--- config.mk ---
export PLATFORM = ihp-sg13g2
export DESIGN_NAME = pwm_voice_arbiter
export DESIGN_NICKNAME = d
export VERILOG_FILES = /design/src/rtl/pwm_voice_arbiter.sv
export SDC_FILE = /design/constraint.sdc
export NUM_CORES = 1
export LEC_CHECK = 0
export BUFFER_PORTS_ARGS = -buffer_cell sg13g2_buf_2
export CAP_MARGIN = 15
export CORE_MARGIN = 24
export CORE_UTILIZATION = 37
export DETAILED_ROUTE_END_ITERATION = 16
export PLACE_DENSITY = 0.7
export SETUP_SLACK_MARGIN = 0.5
export SLEW_MARGIN = 0
export SYNTH_ARGS = -nofsm -noshare
export SYNTH_HDL_FRONTEND = slang
export SYNTH_SLANG_ARGS = --single-unit
--- constraint.sdc ---
create_clock -name i_clk -period 3 [get_ports i_clk]
set_clock_uncertainty 0.1 [all_clocks]
set_input_delay 0.9 -clock i_clk [delete_from_list [all_inputs] [get_ports i_clk]]
set_output_delay 0.9 -clock i_clk [all_outputs]
set_load 0.05 [all_outputs]
--- src/rtl/pwm_voice_arbiter.sv ---
// Round-robin owner arbiter for a single PWM voice: grants one note sequencer at a
// time, forwards its phase delta / envelope, and inserts a silent gap after release.

module pwm_voice_lane (
  input  logic        sel,
  input  logic [31:0] pd,
  input  logic [8:0]  env,
  output logic [31:0] pd_m,
  output logic [8:0]  env_m
);
  assign pd_m  = sel ? pd  : '0;
  assign env_m = sel ? env : '0;
endmodule

module pwm_voice_arbiter #(
  parameter int NUM_REQ  = 4,
  parameter int MAX_HOLD = 3325336,
  parameter int GAP_CLKS = 16
) (
  input  logic                   i_clk,
  input  logic                   i_rst_n,
  input  logic [NUM_REQ-1:0]     i_req,
  input  logic [NUM_REQ*32-1:0]  i_phase_delta,
  input  logic [NUM_REQ*9-1:0]   i_envelope,
  output logic [NUM_REQ-1:0]     o_grant,
  output logic                   o_active,
  output logic                   o_new_note,
  output logic [31:0]            o_phase_delta,
  output logic [8:0]             o_envelope
);
  localparam int LW = (NUM_REQ > 1) ? $clog2(NUM_REQ) : 1;
  localparam int GW = (GAP_CLKS > 0) ? $clog2(GAP_CLKS + 1) : 1;
  localparam logic [31:0]   HOLD_LAST = 32'(MAX_HOLD - 1);
  localparam logic [GW-1:0] GAP_LAST  = GW'(GAP_CLKS - 1);

  typedef enum logic [1:0] {IDLE, GRANT, GAP} state_t;

  state_t             state, state_nx;
  logic [LW-1:0]      last, last_nx, winner, sel, idx;
  logic [31:0]        hold_cnt, hold_nx;
  logic [GW-1:0]      gap_cnt, gap_nx;
  logic [NUM_REQ-1:0] grant_nx, sel_oh;
  logic               active_nx, new_note_nx, found, hold_expire;
  logic [31:0]        pd_nx, sel_pd;
  logic [8:0]         env_nx, sel_env;

  logic [NUM_REQ-1:0][31:0] pd_m;
  logic [NUM_REQ-1:0][8:0]  env_m;

  // Rotating search: the slot after the previous winner has top priority.
  always_comb begin
    winner = last;
    found  = 1'b0;
    idx    = '0;
    for (int i = 1; i <= NUM_REQ; i++) begin
      idx = LW'((int'(last) + i) % NUM_REQ);
      if (!found && i_req[idx]) begin
        winner = idx;
        found  = 1'b1;
      end
    end
  end

  // In IDLE the data path already looks at the incoming winner so the first
  // sample lands together with the grant.
  assign sel    = (state == IDLE) ? winner : last;
  assign sel_oh = NUM_REQ'(1) << sel;

  for (genvar k = 0; k < NUM_REQ; k++) begin : g_lane
    pwm_voice_lane u_lane (
      .sel   (sel_oh[k]),
      .pd    (i_phase_delta[32*k +: 32]),
      .env   (i_envelope[9*k +: 9]),
      .pd_m  (pd_m[k]),
      .env_m (env_m[k])
    );
  end

  always_comb begin
    sel_pd  = '0;
    sel_env = '0;
    for (int k = 0; k < NUM_REQ; k++) begin
      sel_pd  = sel_pd  | pd_m[k];
      sel_env = sel_env | env_m[k];
    end
  end

  assign hold_expire = (MAX_HOLD != 0) && (hold_cnt == HOLD_LAST);

  always_comb begin
    state_nx    = state;
    last_nx     = last;
    hold_nx     = hold_cnt;
    gap_nx      = gap_cnt;
    grant_nx    = '0;
    active_nx   = 1'b0;
    new_note_nx = 1'b0;
    pd_nx       = '0;
    env_nx      = '0;
    case (state)
      IDLE: begin
        if (|i_req) begin
          state_nx    = GRANT;
          last_nx     = winner;
          hold_nx     = '0;
          grant_nx    = sel_oh;
          active_nx   = 1'b1;
          new_note_nx = 1'b1;
          pd_nx       = sel_pd;
          env_nx      = sel_env;
        end
      end
      GRANT: begin
        if (!i_req[last] || hold_expire) begin
          state_nx = (GAP_CLKS == 0) ? IDLE : GAP;
          gap_nx   = '0;
          hold_nx  = '0;
        end else begin
          hold_nx   = hold_cnt + 32'd1;
          grant_nx  = sel_oh;
          active_nx = 1'b1;
          pd_nx     = sel_pd;
          env_nx    = sel_env;
        end
      end
      GAP: begin
        if (gap_cnt == GAP_LAST) begin
          state_nx = IDLE;
          gap_nx   = '0;
        end else begin
          gap_nx = gap_cnt + 1'b1;
        end
      end
      default: state_nx = IDLE;
    endcase
  end

  always_ff @(posedge i_clk or negedge i_rst_n) begin
    if (!i_rst_n) begin
      state         <= IDLE;
      last          <= LW'(NUM_REQ - 1);
      hold_cnt      <= '0;
      gap_cnt       <= '0;
      o_grant       <= '0;
      o_active      <= 1'b0;
      o_new_note    <= 1'b0;
      o_phase_delta <= '0;
      o_envelope    <= '0;
    end else begin
      state         <= state_nx;
      last          <= last_nx;
      hold_cnt      <= hold_nx;
      gap_cnt       <= gap_nx;
      o_grant       <= grant_nx;
      o_active      <= active_nx;
      o_new_note    <= new_note_nx;
      o_phase_delta <= pd_nx;
      o_envelope    <= env_nx;
    end
  end
endmodule

Word-level counts from Yosys, hierarchy flattened
Cells that the tools add are included.
{"block": "word_totals", "ramBits": 0, "out_inout_bits": 47, "n_memories": 0, "in_bits": 170, "latchBits": 0, "elab_cells": 99, "mem_bits_ro": 0, "ff_bits": 88}
{"block": "classes", "muxes": 49, "magnitude_cmp": 5, "mul": 0, "add_sub_neg": 6, "bitwise": 6, "n_div": 0, "eq_ne": 7, "shifts": 1, "n_reduce_logical": 16}
{"op": "32-bit two-way mux", "count": 8}
{"op": "32-bit case mux with 2 select lines", "count": 2}
{"op": "32-bit bitwise OR", "count": 3}
{"op": "9-bit two-way mux", "count": 6}
{"op": "32-bit by 1-bit adder with 32-bit output (second input constant)", "count": 1}
{"op": "32-bit by 22-bit == test with 1-bit output (second input constant)", "count": 1}
{"op": "9-bit bitwise OR", "count": 3}
{"op": "9-bit case mux with 2 select lines", "count": 1}
{"op": "2-bit two-way mux", "count": 8}
{"op": "2-bit by 3-bit < comparator with 1-bit output (second input constant)", "count": 5}
{"op": "1-bit two-way mux", "count": 11}
{"op": "1-bit binary-select mux with 2-bit select", "count": 5}
{"op": "5-bit two-way mux", "count": 2}
{"op": "5-bit case mux with 2 select lines", "count": 1}
{"op": "4-bit two-way mux", "count": 2}
{"op": "4-bit case mux with 2 select lines", "count": 1}
{"op": "2-bit case mux with 3 select lines", "count": 1}
{"op": "2-bit AND reduction", "count": 3}
{"op": "5-bit by 1-bit adder with 5-bit output (second input constant)", "count": 1}
{"op": "5-bit by 4-bit == test with 1-bit output (second input constant)", "count": 1}
{"op": "2-bit by 1-bit adder with 2-bit output (second input constant)", "count": 2}
{"op": "2-bit adder (second input constant)", "count": 2}
{"op": "1-bit zero test", "count": 4}
{"op": "2-bit != test (second input constant)", "count": 2}
{"op": "11 further kinds", "count": 14}

Logic depth before layout (Yosys ltp)
Gate-level depths: netlist of the first run.
{"block": "logic_depth", "depth_word": 21, "mapped_depth": 10, "ltp_nobuf": 7}

Hierarchy
Synthesis of the first run repeated with hierarchy kept, for this count alone.
{"block": "hier_totals", "cells_unflattened": 596, "area_unflattened_um2": 9510.9}
{"mod": "pwm_voice_arbiter", "area_each_um2": 7645.7, "n_inst": 1, "cells_per_inst": 416, "seq_area_each_um2": 4311.0}
{"mod": "pwm_voice_lane", "area_each_um2": 466.3, "n_inst": 4, "cells_per_inst": 45, "seq_area_each_um2": 0.0}

Worst setup path after synthesis of the first run
OpenSTA, ideal clock, no wires.
{"block": "synth_timing", "kind": "input-to-reg", "start": "input port i_req[2]", "end": "register hold_cnt[25]", "arrival_time_ns": 1.999, "path_slack_ns": 0.781, "n_path_buf": 3, "setup_ns": 0.120, "cell_stages": 10, "t_required_ns": 2.780, "path_cell_list": "buf_8 nor4_2 a21o_1 buf_8 nor4_2 and3_1 buf_8 nand4_1 xor2_1 nor2_2"}
{"block": "synth_via", "elab_chain_cells": 6, "elab_cells_between_ends": 9, "cone_classes": "eq/ne: 1; mux: 4; reduce/logical: 4"}
{"element": "from (decl)", "line_no": "22", "text": "input logic [NUM_REQ-1:0] i_req,"}
{"element": "1-bit binary-select mux with 2-bit select", "line_no": "114", "text": "if (!i_req[last] || hold_expire) begin"}
{"element": "1-bit two-way mux (not written as such)", "line_no": "114"}
{"element": "1-bit zero test", "line_no": "114"}
{"element": "1-bit logical OR", "line_no": "114"}
{"element": "32-bit two-way mux", "line_no": "114"}
{"element": "32-bit case mux with 2 select lines", "line_no": "100", "text": "case (state)"}
{"element": "to (signal assigned)", "line_no": "152", "text": "hold_cnt <= hold_nx;"}
{"element": "to (decl)", "line_no": "40", "text": "logic [31:0] hold_cnt, hold_nx;"}
Several ways; a longest one is shown, not always the timed one. The select of a mux whose other input is x is not followed.
A chain may end at the register's enable or synchronous reset.

Final worst setup path of the first run
{"block": "layout_timing", "start": "input port i_req[0]", "end": "register o_phase_delta[24]"}
{"block": "layout_via", "elab_chain_cells": 20, "elab_cells_between_ends": 38, "cone_classes": "shift: 1; mux: 25; bitwise: 3; reduce/logical: 9"}
{"element": "1-bit binary-select mux with 2-bit select", "line_no": "57", "text": "if (!found && i_req[idx]) begin"}
{"element": "1-bit two-way mux (not written as such)", "line_no": "57"}
{"element": "1-bit two-way mux", "line_no": "57"}
{"element": "1-bit zero test", "line_no": "57"}
{"element": "1-bit logical AND", "line_no": "57"}
{"element": "1-bit two-way mux", "line_no": "57"}
{"element": "1-bit zero test", "line_no": "57"}
{"element": "1-bit logical AND", "line_no": "57"}
{"element": "[3 not listed]"}
{"element": "2-bit two-way mux", "line_no": "57"}
{"element": "2-bit two-way mux", "line_no": "66", "text": "assign sel = (state == IDLE) ? winner : last;"}
{"element": "1-bit by 2-bit << shifter with 4-bit output", "line_no": "67", "text": "assign sel_oh = NUM_REQ'(1) << sel;"}
{"element": "32-bit two-way mux", "line_no": "11", "text": "assign pd_m = sel ? pd : '0;"}
{"element": "32-bit bitwise OR (3 in a row)", "line_no": "83", "text": "sel_pd = sel_pd | pd_m[k];"}
{"element": "32-bit two-way mux, on equally long branches", "line_no": "114, 102"}
{"element": "32-bit case mux with 2 select lines (*)", "line_no": "100"}
{"element": "net pd_nx[24]", "line_no": "44", "text": "logic [31:0] pd_nx, sel_pd;"}
{"element": "to (signal assigned)", "line_no": "157", "text": "o_phase_delta <= pd_nx;"}
{"element": "to (decl)", "line_no": "28", "text": "output logic [31:0] o_phase_delta,"}
Mark *: on every way through the listed nets, which the timed path passes. The rest lies on a longest branch. The select of a mux whose other input is x is not followed.

==> impl_results.md, run 1 <==
- CP top delay family: buffers and inverters
- DR pass1 iterations: 4
- Worst Path Required: just over 3000 ps
- Register area: 4311 um^2
- Net Sw Frac: roughly a third
- Max Freq: around 0.44 GHz
- Nature of the critical path startpoint: primary input
- Clock period minus worst slack: between 2000 and 2500 ps
- Share of cells above drive strength 1: 31.81%
- Synth Register Bits: 88
- IO Pins: 217
- WL final: around 23000 um
- CP Capture Type: flip-flop
- VDD IR max: around 7300 uV
- Max-fanout violation count: 1
- Final #Nets: between 900 and 1000
- Worst Path Max Fanout: 8
- Starting Density: 37.72%
- First-pass GRT wire length: around 35000 um
- Hold path startpoint: gap_cnt[4]
- Syn nets: 676
- GRT overflow: 0
- Rel. slew slack: 84.49%
- Switching power total: between 1500 and 2000 uW
- HP Class: flip-flop to flip-flop
- Die area: about 41000 um^2
- Syn Inst Count: between 500 and 600
- Syn Std Cell Area: about 8800 um^2
- Vias in the first global route: 4886
- Fin. max-slew vios: 0
- Worst path slowest cell: nor4_1
- Largest net degree at the start of global routing: 17
- Max cap viols: 0
- Via count: between 4000 and 5000
- Final hold vios: 0
- Syn avg cell area: around 17 um^2
- Part of the cycle the worst path needs: around 76%
- Clock buffer depth: 2
- H-tree levels: 4
- Setup TNS: 0 ps
- Worst Path Buf+Inv: 4
- Die Y: a little over 200 um
- Final ANT Viol Nets: 0
- Worst-Skew Late Latency: about 300 ps
- Initial detailed-routing violation count: between 150 and 200
- Syn. warnings: 1
- Sequential fraction of the synthesis area: roughly 50%
- Worst Path Class, Setup: primary input to flip-flop
- Placed Cells: 742
- Violated checks: max-fanout violations
- Netlist cell types: 32
- Worst Setup SP: i_req[0]
- Outcome: finished, violations left
- Worst r2r src: hold_cnt[0]
- GRT Resource Usage Total: about 7.5%
- Synth top area share: just under 50%
- Post-CTS sizing: 0
- Cts hold-fix bufs: 0
- Clock slew at reported path FFs: approximately 30 ps
- Flop pwr share: about two fifths
- Primary FF master, synth: dfrbpq_1
- RSZ-0062 raised after global routing: false
- CTS Root Cell: buf_8
- PortBufs: about 220
- Worst-path cell chain: buf_2 > inv_1 > nor4_1 > nor4_1 > nand4_1 > o21ai_1 > buf_2 > buf_1 > a22oi_1 > a21oi_1
- Horiz. Die Dim: between 200 and 250 um
- Via/cell ratio: approximately 6
- Top post-synthesis cells by area: dfrbpq_1, mux2_1, o21ai_1
- Non-Filler Instances: roughly 770
- Placer congestion estimate: ~0.61
- Multi-input logic area: between 3000 and 4000 um^2
- Core area: 23300 um^2
- Cell-internal power: about 3600 uW
- Area Growth Syn to Fin: 31.45%
- CP arrival: 2350 ps
- Static Leak: just over 0.8 uW
- Initial antenna violation count: 0
- WL/cell: 30.55 um
- Setup bufs post-CTS: 0
- Tap cells: 0
- Num CTS Buffers: 17
- Post-detail-place hpwl: between 20000 and 25000 um
- Power Density: around 460 nW/um^2
- Diodes inserted: 0
- Sink Count: 88
- FILL cells: around 1400
- Worst path max stage delay: between 200 and 300 ps
- Clk network pwr share: a little over a fifth
- Yosys top cell by area: dfrbpq_1
- Number of core rows: 40
- Final setup vio count: 0
- CTS tree: built
- Comb power frac: ~40%
- # DRC: 0
- Worst Max-Slew Pin Slew: about 390 ps
-- routing by layer --
metal	track usage [%]	routed length [um]	up-vias
Metal1	-	-	2408
Metal2	17.53	11550	2083
Metal3	12.86	11290	108
Metal4	0	567	4
Metal5	0	24	-
-- final timing paths --
path | slack [ps] | depth (start not counted) | end
max in group asynchronous | 1430 | 4 | o_phase_delta[14]
min in group asynchronous | 730 | 1 | o_phase_delta[2]
max | 720 | 10 | o_phase_delta[24]
min reg2reg | 170 | 1 | gap_cnt[4]
max reg2reg | 760 | 8 | o_phase_delta[21]
min | 170 | 1 | gap_cnt[4]
-- cell families after synthesis --
| family | Yosys count | share of synthesized area, % |
|---|---|---|
| and+or+nand+nor | 135 | 14.06 |
| DFF | 88 | 49.07 |
| buffers and inverters | 57 | 6.154 |
| xor gates and xnor gates | 27 | 4.461 |
| AOI/OAI and AO/OA | 157 | 17.35 |
| muxes | 42 | 8.901 |
-- layout make-up --
| type | instances | share of cell area [%] |
|---|---|---|
| flip-flops and latches | 88 | 37.32 |
| clock inverters | 8 | 0.3770 |
| multi-input cells | 361 | 34.07 |
| inverters | 13 | 0.6283 |
| repair buffers | 280 | 21.11 |
| clock buffers | 17 | 6.488 |
-- cell usage in the layout, fill, tap and decap left out, types with 3 or more instances in the layout --
master / count
inv_1: 20
xor2_1: 20
o21ai_1: 61
and2_1: 4
nor2_1: 40
nor2b_1: 7
buf_16: 16
nand2b_1: 4
nand4_1: 12
dfrbpq_1: 88
nand2_1: 19
a22oi_1: 42
a21o_1: 4
a21oi_1: 48
and3_1: 8
nor3_1: 8
mux2_1: 41
xnor2_1: 7
buf_2: 220
buf_1: 59
nand3_1: 13
nor4_1: 8
nor2_2: 3
-- through the flow --
| stage | utilization [%] | total power [uW] | hold WS [ps] | setup WS, ps | cell area (um^2) |
|---|---|---|---|---|---|
| after floorplan | - | 3586 | 156.1 | 781.1 | 8787 |
| after global placement | 46.18 | 4056 | 169.4 | 541.2 | 10760 |
| after detailed placement | 46.18 | 4106 | 169.1 | 454.5 | 10760 |
| after CTS | 49.58 | 5274 | 177.1 | 757.2 | 11550 |
| after global routing | 49.58 | 5505 | 185.1 | 579.2 | 11550 |
| final | 49.58 | 5256 | 174.6 | 715.3 | 11550 |
-- cell usage after synthesis (4+ instances only) --
cell type	number
a21o_1	4
a22oi_1	42
buf_8	5
nand3_1	13
buf_2	25
and2_1	4
mux2_1	41
buf_1	11
nand2_1	19
inv_1	12
nand4_1	12
a21oi_1	48
nor3_1	8
nand2b_1	4
and3_1	8
o21ai_1	61
nor2b_1	7
xor2_1	20
dfrbpq_1	88
nor4_1	8
xnor2_1	7
nor2_1	40
-- flip-flops by register name, indices dropped and copies added, names as in the netlist --
signal         cells
hold_cnt          32
o_phase_delta     32
o_envelope         9
gap_cnt            5
o_grant            4
last               2
state              2
o_active           1
o_new_note         1
-- power by group through the flow --
stage / sequential (uW) / combinational [uW] / clock, uW
finish: 2050 / 2040 / 1160
global route: 2070 / 2210 / 1220
CTS: 2060 / 2040 / 1180
detailed placement: 2070 / 2040 / 0
global placement: 2060 / 1990 / 0
floorplan: 2360 / 1230 / 0
Note: power is estimated with default switching activity, not from simulation.
==> run 2, diff against run 1 <==
- ABC_AREA: unset -> 1
- PLACE_DENSITY: 0.7 -> 0.69
- clock period: 3 -> 2.28 ns (I/O delays scaled with it)
==> run 2 against run 1 <==
The run still ends with max-fanout violations unresolved. Clock power is 32% higher. Combinational power increased to 3.0 times the previous value. Flip-flop and latch count is the same. Core utilization up 4.5 points. Clock-buffer cell count unchanged. Sequential share of layout area down 6.4 points. Total power up 95%. Hold slack better by 18 ps. Worst setup slack worse by 200 ps.
==> impl_results.md, run 2 <==
- Worst Path Buf+Inv: 5 (+1)
- Syn. warnings: 1 (unchanged)
- Power Density: 735.7 nW/um^2 (+62%)
- Die Y: 210.7 um (+4.2%)
- DR pass1 iterations: 4 (unchanged)
- Hold path cells: 2 (+1)
- Worst path slowest cell: buf_8
- Worst hold margin: 192.2 ps (+17.51 ps)
- Clock buffer depth: 2 (unchanged)
- Syn nets: 901 (+33%)
- CP arrival: 1850 ps (-500 ps)
- Part of the cycle the worst path needs: roughly 77%
- Top post-synthesis cells by area: dfrbpq_1, nand3_1, nand2_1
- Commonest cells post-synth: nand3_1, nand2_1, dfrbpq_1, nor2_1, inv_1
- CP dominant cell by count: nand2_2
- Rel. slew slack: 90.77% (+6.3 points)
- Worst Path Class, Setup: primary input to flip-flop
- Worst path max stage delay: 120 ps (-170 ps)
- Vias in the first global route: 5974 (+22%)
- Worst r2r path cells: 15 (+7)
- Max cap viols: 0 (unchanged)
- CTS Root Cell: buf_8
- Synth Register Bits: 88 (unchanged)
- IO Pins: 217 (unchanged)
- Metal3 WL: 12880 um (+14%)
- Hold path startpoint: gap_cnt[2]
- Primary FF master, synth: dfrbpq_1
- Final setup vio count: 0 (unchanged)
- GRT overflow: 0 (unchanged)
- Syn Inst Count: 731 (+44%)
- VDD IR max: 17140 uV (+130%)
- Area Growth Syn to Fin: 42.36%
- Worst Path Max Fanout: 8 (unchanged)
- Min-Delay Endpoint: gap_cnt[2]
- Synth top area share: 44.03% (-5.0 points)
- Horiz. Die Dim: 210.7 um (+4.2%)
- Placer congestion estimate: 0.6635 (+8.1%)
- Tap cells: 0 (unchanged)
- Reg-to-reg slack, setup: 610 ps (-150 ps)
- Initial detailed-routing violation count: 344 (+79%)
- Largest net degree at the start of global routing: 17 (unchanged)
- Clock slew at reported path FFs: 30 ps (about the same)
- Die area: 44380 um^2 (+8.7%)
- Initial antenna violation count: 0 (unchanged)
- PortBufs: 216 (unchanged)
- Final hold vios: 0 (unchanged)
- WL/cell: 27.17 um (-11%)
- Worst r2r dst: o_phase_delta[23]
- Top-count cell post-synth: nand3_1
- Fin. max-slew vios: 0 (unchanged)
- Static Leak: 0.8323 uW (+3.0%)
- Starting Density: 38.01% (+0.29 points)
- Violated checks: max-fanout violations
- GRT Resource Usage Total: 8.349% (+0.87 points)
- Netlist cell types: 29 (-9.4%)
- Largest registers: hold_cnt (32), o_phase_delta (32), o_envelope (9)
- Diodes inserted: 0 (unchanged)
- Via count: 5905 (+28%)
- Worst-path cell chain: buf_16 > nand2_2 > nand2_2 > inv_2 > nand2b_1 > nand2_2 > nor2_2 > nor2_2 > nor3_2 > nor2b_2 > buf_8 > buf_1 > buf_4 > nand3_1 > nand2_1 > nor2_1 > nor2b_1
- Metal2 wire length: 14340 um (+24%)
- Final instance area: 13940 um^2 (+21%)
- HP Class: flip-flop to flip-flop
- # DRC: 0 (unchanged)
- Yosys top cell by area: dfrbpq_1
- Final ANT Viol Nets: 0 (unchanged)
- CP Capture Type: flip-flop
- Via/cell ratio: 5.629 (-6.2%)
- Clock period minus worst slack: ~1800 ps
- Syn avg cell area: 13.39 um^2 (-23%)
- Setup TNS: 0 ps (unchanged)
- WL final: 28510 um (+22%)
- Placed inst area: 12220 um^2 (+14%)
- Worst-Skew Late Latency: 310 ps (about the same)
- Number of core rows: 42 (+5.0%)
- Max Freq: roughly 0.57 GHz
- CTS tree: built
- Worst Max-Slew Pin Slew: 231.5 ps (-157.4 ps)
- Share of cells above drive strength 1: 33.94% (+2.1 points)
- FILL cells: 1506 (+12%)
- Worst r2r src: last[0]
- Most common cell after layout, fill and taps aside: buf_2
- Sink Count: 88 (unchanged)
- First-pass GRT wire length: 41570 um (+20%)
- Sequential fraction of the synthesis area: 44.03% (-5.0 points)
- Final #Nets: 1213 (+30%)
- RSZ-0062 raised after global routing: true
- Worst Path Required: 2360 ps (-700 ps)
- Post-detail-place hpwl: 23790 um (+19%)
- CP top delay family: simple AND/OR/NAND/NOR gates
- Max-fanout violation count: 1 (unchanged)
- Most frequent cells in the layout: buf_2, nand3_1, nand2_1
- Core area: 25760 um^2 (+11%)
- H-tree levels: 4 (unchanged)
- Nature of the critical path startpoint: primary input
- Outcome: finished, violations left
- Metal4 routed WL: 1278 um (+130%)
- Num CTS Buffers: 17 (unchanged)
- Syn Std Cell Area: 9791 um^2 (+11%)
- Worst Setup SP: i_req[3]
-- run 2: changes by cell type after synthesis, sizes merged, moves of 7 or more --
cell / before / now
o21ai: 61 / 11
inv: 13 / 54
a21oi: 48 / 13
nand3: 13 / 180
nand2: 19 / 145
nor3: 8 / 37
nor2b: 7 / 46
nor4: 10 / 3
xor2: 20 / 0
and3: 8 / 1
mux2: 41 / 0
nor2: 43 / 83
a22oi: 42 / 1
-- run 2: through the flow --
stage	utilization [%]	total power (uW)	setup slack (ps)	instances
final	54.11	10250	517.2	1049
after detailed placement	47.44	7584	90.62	998
after CTS	51.00	9290	505.2	1029
after global routing	54.11	10870	448.7	1049
after global placement	47.44	7549	88.35	998
after floorplan	-	6958	380.2	731
-- run 2: worst max-delay path by stage --
stage,cells after the start,end,slack [ps]
6_report,17,o_phase_delta[23],520
5_1_grt,17,o_phase_delta[14],450
4_1_cts,16,o_phase_delta[14],510
3_5_place_dp,15,o_phase_delta[15],90
3_3_place_gp,15,o_phase_delta[15],90
2_1_floorplan,10,hold_cnt[29],380
-- run 2: logic make-up after synthesis --
| family | share of synthesized area [%] |
|---|---|
| AND/OR/NAND/NOR | 44.14 |
| buffers and inverters | 8.636 |
| flip-flops | 44.03 |
| AO/OA/AOI/OAI | 2.891 |
| XOR/XNOR | 0.2965 |
-- run 2: where the power goes --
group,switching (uW),internal (uW),total (uW)
Combinational,3160,2900,6060
Clock,474,1060,1530
Sequential,75.1,2580,2660
Total,3710,6550,10300
-- run 2: repair_timing --
action                     in CTS  in global routing
gates resized for setup        24                 81
setup endpoints to repair      58                 63
hold buffers                    0                  0
setup buffers                   6                 20
pin swaps                       2                 38
-- run 2: cell type report --
cell class	count	area, um^2	area share [%]
Sequential cell	88	4315	30.96
Clock buffer	17	749.3	5.376
Clock inverter	8	43.55	0.3124
Timing Repair Buffer	339	3687	26.45
Inverter	54	321.1	2.304
Multi-Input combinational cell	543	4823	34.60
-- run 2: worst register-to-register path, stage by stage, from the launching register on --
cell      delay, ps
dfrbpq_2        250
xnor2_1         120
buf_1           100
nand2_2          70
nand3_1          60
nand2_1          60
nor2_2           80
nor3_2           50
nor2b_2          80
buf_8           120
buf_1           100
buf_4           120
nand3_1          70
nand2_1          50
nor2_1           40
nor2b_1          60
-- run 2: routing by layer --
layer	GRT usage (%)	vias to the layer above	part of all wire, %
Metal4	0.5499	2	4.5
Metal3	13.71	132	45
Metal1	-	3113	-
Metal5	0	-	0
Metal2	19.83	2658	50
==> run 3, diff against run 2 <==
- PLACE_DENSITY: 0.69 -> 0.71
- clock period: 2.28 -> 1.52 ns (I/O delays scaled with it)
==> run 3 against run 2 <==
The flow finishes with violations (max-fanout violations, negative setup slack). Cell area increased by 22%. Clock power increased by 59%. Via count increased by 15%. Sequential share of layout area decreased by 5.2 points. Non-clock buffer count increased by 125. Critical path depth decreased by 2. Core utilization increased by 12 points. Die area unchanged. Global-route usage increased by 0.79 points. Worst setup slack got worse by 690 ps. Largest cell class is now non-clock buffers.
==> impl_results.md, run 3 (synthesized netlist as in run 2, its figures left out) <==
- Clock period minus worst slack: ~1700 ps
- Violated checks: max-fanout violations, negative setup slack
- Design Power: 19720 uW (+92%)
- Clock slew at reported path FFs: 30 ps (about the same)
- Largest registers: hold_cnt (32), o_phase_delta (32), o_envelope (9)
- Worst-Skew Late Latency: 300 ps (about the same)
- Largest net degree at the start of global routing: 17 (unchanged)
- CP dominant cell by count: buf_1
- Num CTS Buffers: 17 (unchanged)
- Tap cells: 0 (unchanged)
- H-tree levels: 4 (unchanged)
- Worst Max-Slew Pin Slew: 252.5 ps (+20.98 ps)
- WL final: 33840 um (+19%)
- IO Pins: 217 (unchanged)
- CTS tree: built
- Worst-path cell chain: nand2_2 > nor2b_2 > buf_2 > nand4_1 > buf_1 > buf_1 > buf_1 > buf_1 > buf_1 > buf_2 > nor3_2 > nand3_1 > nor2_2 > nor2_1 > nor3_2
- Most frequent cells in the layout: buf_2, nand3_1, buf_1
- Worst Path Required: 1580 ps (-780 ps)
- Post-detail-place hpwl: 24820 um (+4.3%)
- Horiz. Die Dim: 210.7 um (unchanged)
- Nature of the critical path startpoint: flip-flop
- GRT overflow: 0 (unchanged)
- Placed inst area: 13590 um^2 (+11%)
- RSZ-0062 raised after global routing: true
- Die Y: 210.7 um (unchanged)
- Sink Count: 88 (unchanged)
- Vias in the first global route: 6512 (+9.0%)
- Most common cell after layout, fill and taps aside: buf_2
- Rel. slew slack: 89.93% (-0.84 points)
- Static Leak: 0.7464 uW (-10%)
- Core area: 25760 um^2 (unchanged)
- Placer congestion estimate: 0.6477 (-2.4%)
- Share of cells above drive strength 1: 44.79% (+11 points)
- Final core utilization: 66.05% (+12 points)
- Fin. max-slew vios: 0 (unchanged)
- Area Growth Syn to Fin: 73.78%
- GRT Resource Usage Total: 9.137% (+0.79 points)
- Starting Density: 38.01% (unchanged)
- Initial antenna violation count: 0 (unchanged)
- Diodes inserted: 0 (unchanged)
- Final #Nets: 1338 (+10%)
- CP Capture Type: flip-flop
- Final instance area: 17010 um^2 (+22%)
- Part of the cycle the worst path needs: 111.6%
- Max Freq: between 0.5 and 0.6 GHz
- Max-fanout violation count: 1 (unchanged)
- Final setup vio count: 76 (+76)
- WL/cell: 28.66 um (+5.4%)
- Worst Path Class, Setup: flip-flop to flip-flop
- DR pass1 iterations: 5 (+1)
- Placed Cells: 1089 (+9.1%)
- Die area: 44380 um^2 (unchanged)
- Final WS setup: -176.9 ps (-694.0 ps)
- Final hold vios: 0 (unchanged)
- PortBufs: 216 (unchanged)
- HP Class: flip-flop to flip-flop
- CP arrival: 1760 ps (-90 ps)
- Via count: 6810 (+15%)
- Non-Filler Instances: 1181 (+13%)
- Initial detailed-routing violation count: 512 (+49%)
- CTS Root Cell: buf_8
- Max cap viols: 0 (unchanged)
- Final ANT Viol Nets: 0 (unchanged)
- First-pass GRT wire length: 45980 um (+11%)
- FILL cells: 1167 (-23%)
- # DRC: 0 (unchanged)
- Worst path slowest cell: dfrbpq_1
- Clock buffer depth: 2 (unchanged)
- Outcome: finished, violations left
- Worst Path Max Fanout: 2 (-6)
- Via/cell ratio: 5.766 (+2.4%)
- Number of core rows: 42 (unchanged)
- VDD IR max: 49930 uV (+190%)
- Pre-CTS setup slack: -335.0 ps (-425.6 ps)
- Power Density: 1159 nW/um^2 (+58%)
- Worst path max stage delay: 200 ps (+80 ps)
[run 3: cell count changes in the layout (fill, tap and decap cells not counted), sizes merged]
cell	change
buf	+132
[run 3: timing repair]
item,in CTS,in global routing
setup endpoints to repair,135,135
hold buffers,0,0
pin swaps,44,83
gates resized for setup,185,137
setup buffers,33,27
[run 3: worst max-delay path, delay by kind of cell (launching register included)]
family                 cells  cell delay, ps
buffers and inverters      7             530
AND/OR/NAND/NOR            8             720
flip-flops                 1             200
[run 3: path summary, 6_finish.rpt]
kind                               from                end  slack, ps  depth (start not counted)
min in group asynchronous       i_rst_n  o_phase_delta[14]        330                          1
setup reg to reg            hold_cnt[1]       hold_cnt[11]       -180                         15
hold reg to reg            hold_cnt[30]       hold_cnt[30]        210                          2
max in group asynchronous       i_rst_n  o_phase_delta[31]        580                          3
hold / removal             hold_cnt[30]       hold_cnt[30]        210                          2
setup / recovery            hold_cnt[1]       hold_cnt[11]       -180                         15
[run 3: metal layers]
metal | up-vias | share of wire [%] | routed length [um] | track usage [%]
Metal5 | - | 0.092 | 31 | 0
Metal4 | 4 | 6.0 | 2037 | 0.4026
Metal3 | 277 | 42 | 14080 | 14.46
Metal2 | 3160 | 52 | 17690 | 22.59
Metal1 | 3369 | - | - | -
[run 3: metrics by stage]
| step | hold WS [ps] | setup TNS, ps |
|---|---|---|
| after floorplan | 167.5 | -2421 |
| after detailed placement | 197.1 | -18680 |
| after global routing | 215.5 | -14760 |
| after global placement | 181.9 | -17330 |
| final | 209.4 | -6551 |
| after CTS | 205.2 | -2546 |
[run 3: layout make-up]
class                           instances  area, um^2  area share (%)
Inverter                               54       366.5           2.154
Timing Repair Buffer                  464        6267           36.83
Clock inverter                          8       43.55          0.2559
Sequential cell                        88        4380           25.74
Multi-Input combinational cell        543        5157           30.31
Clock buffer                           24       800.2           4.703
[run 3: power breakdown]
part / internal, uW / switching (uW) / total (uW)
Sequential: 3920 / 184 / 4100
Combinational: 7470 / 5710 / 13200
Clock: 1640 / 798 / 2440
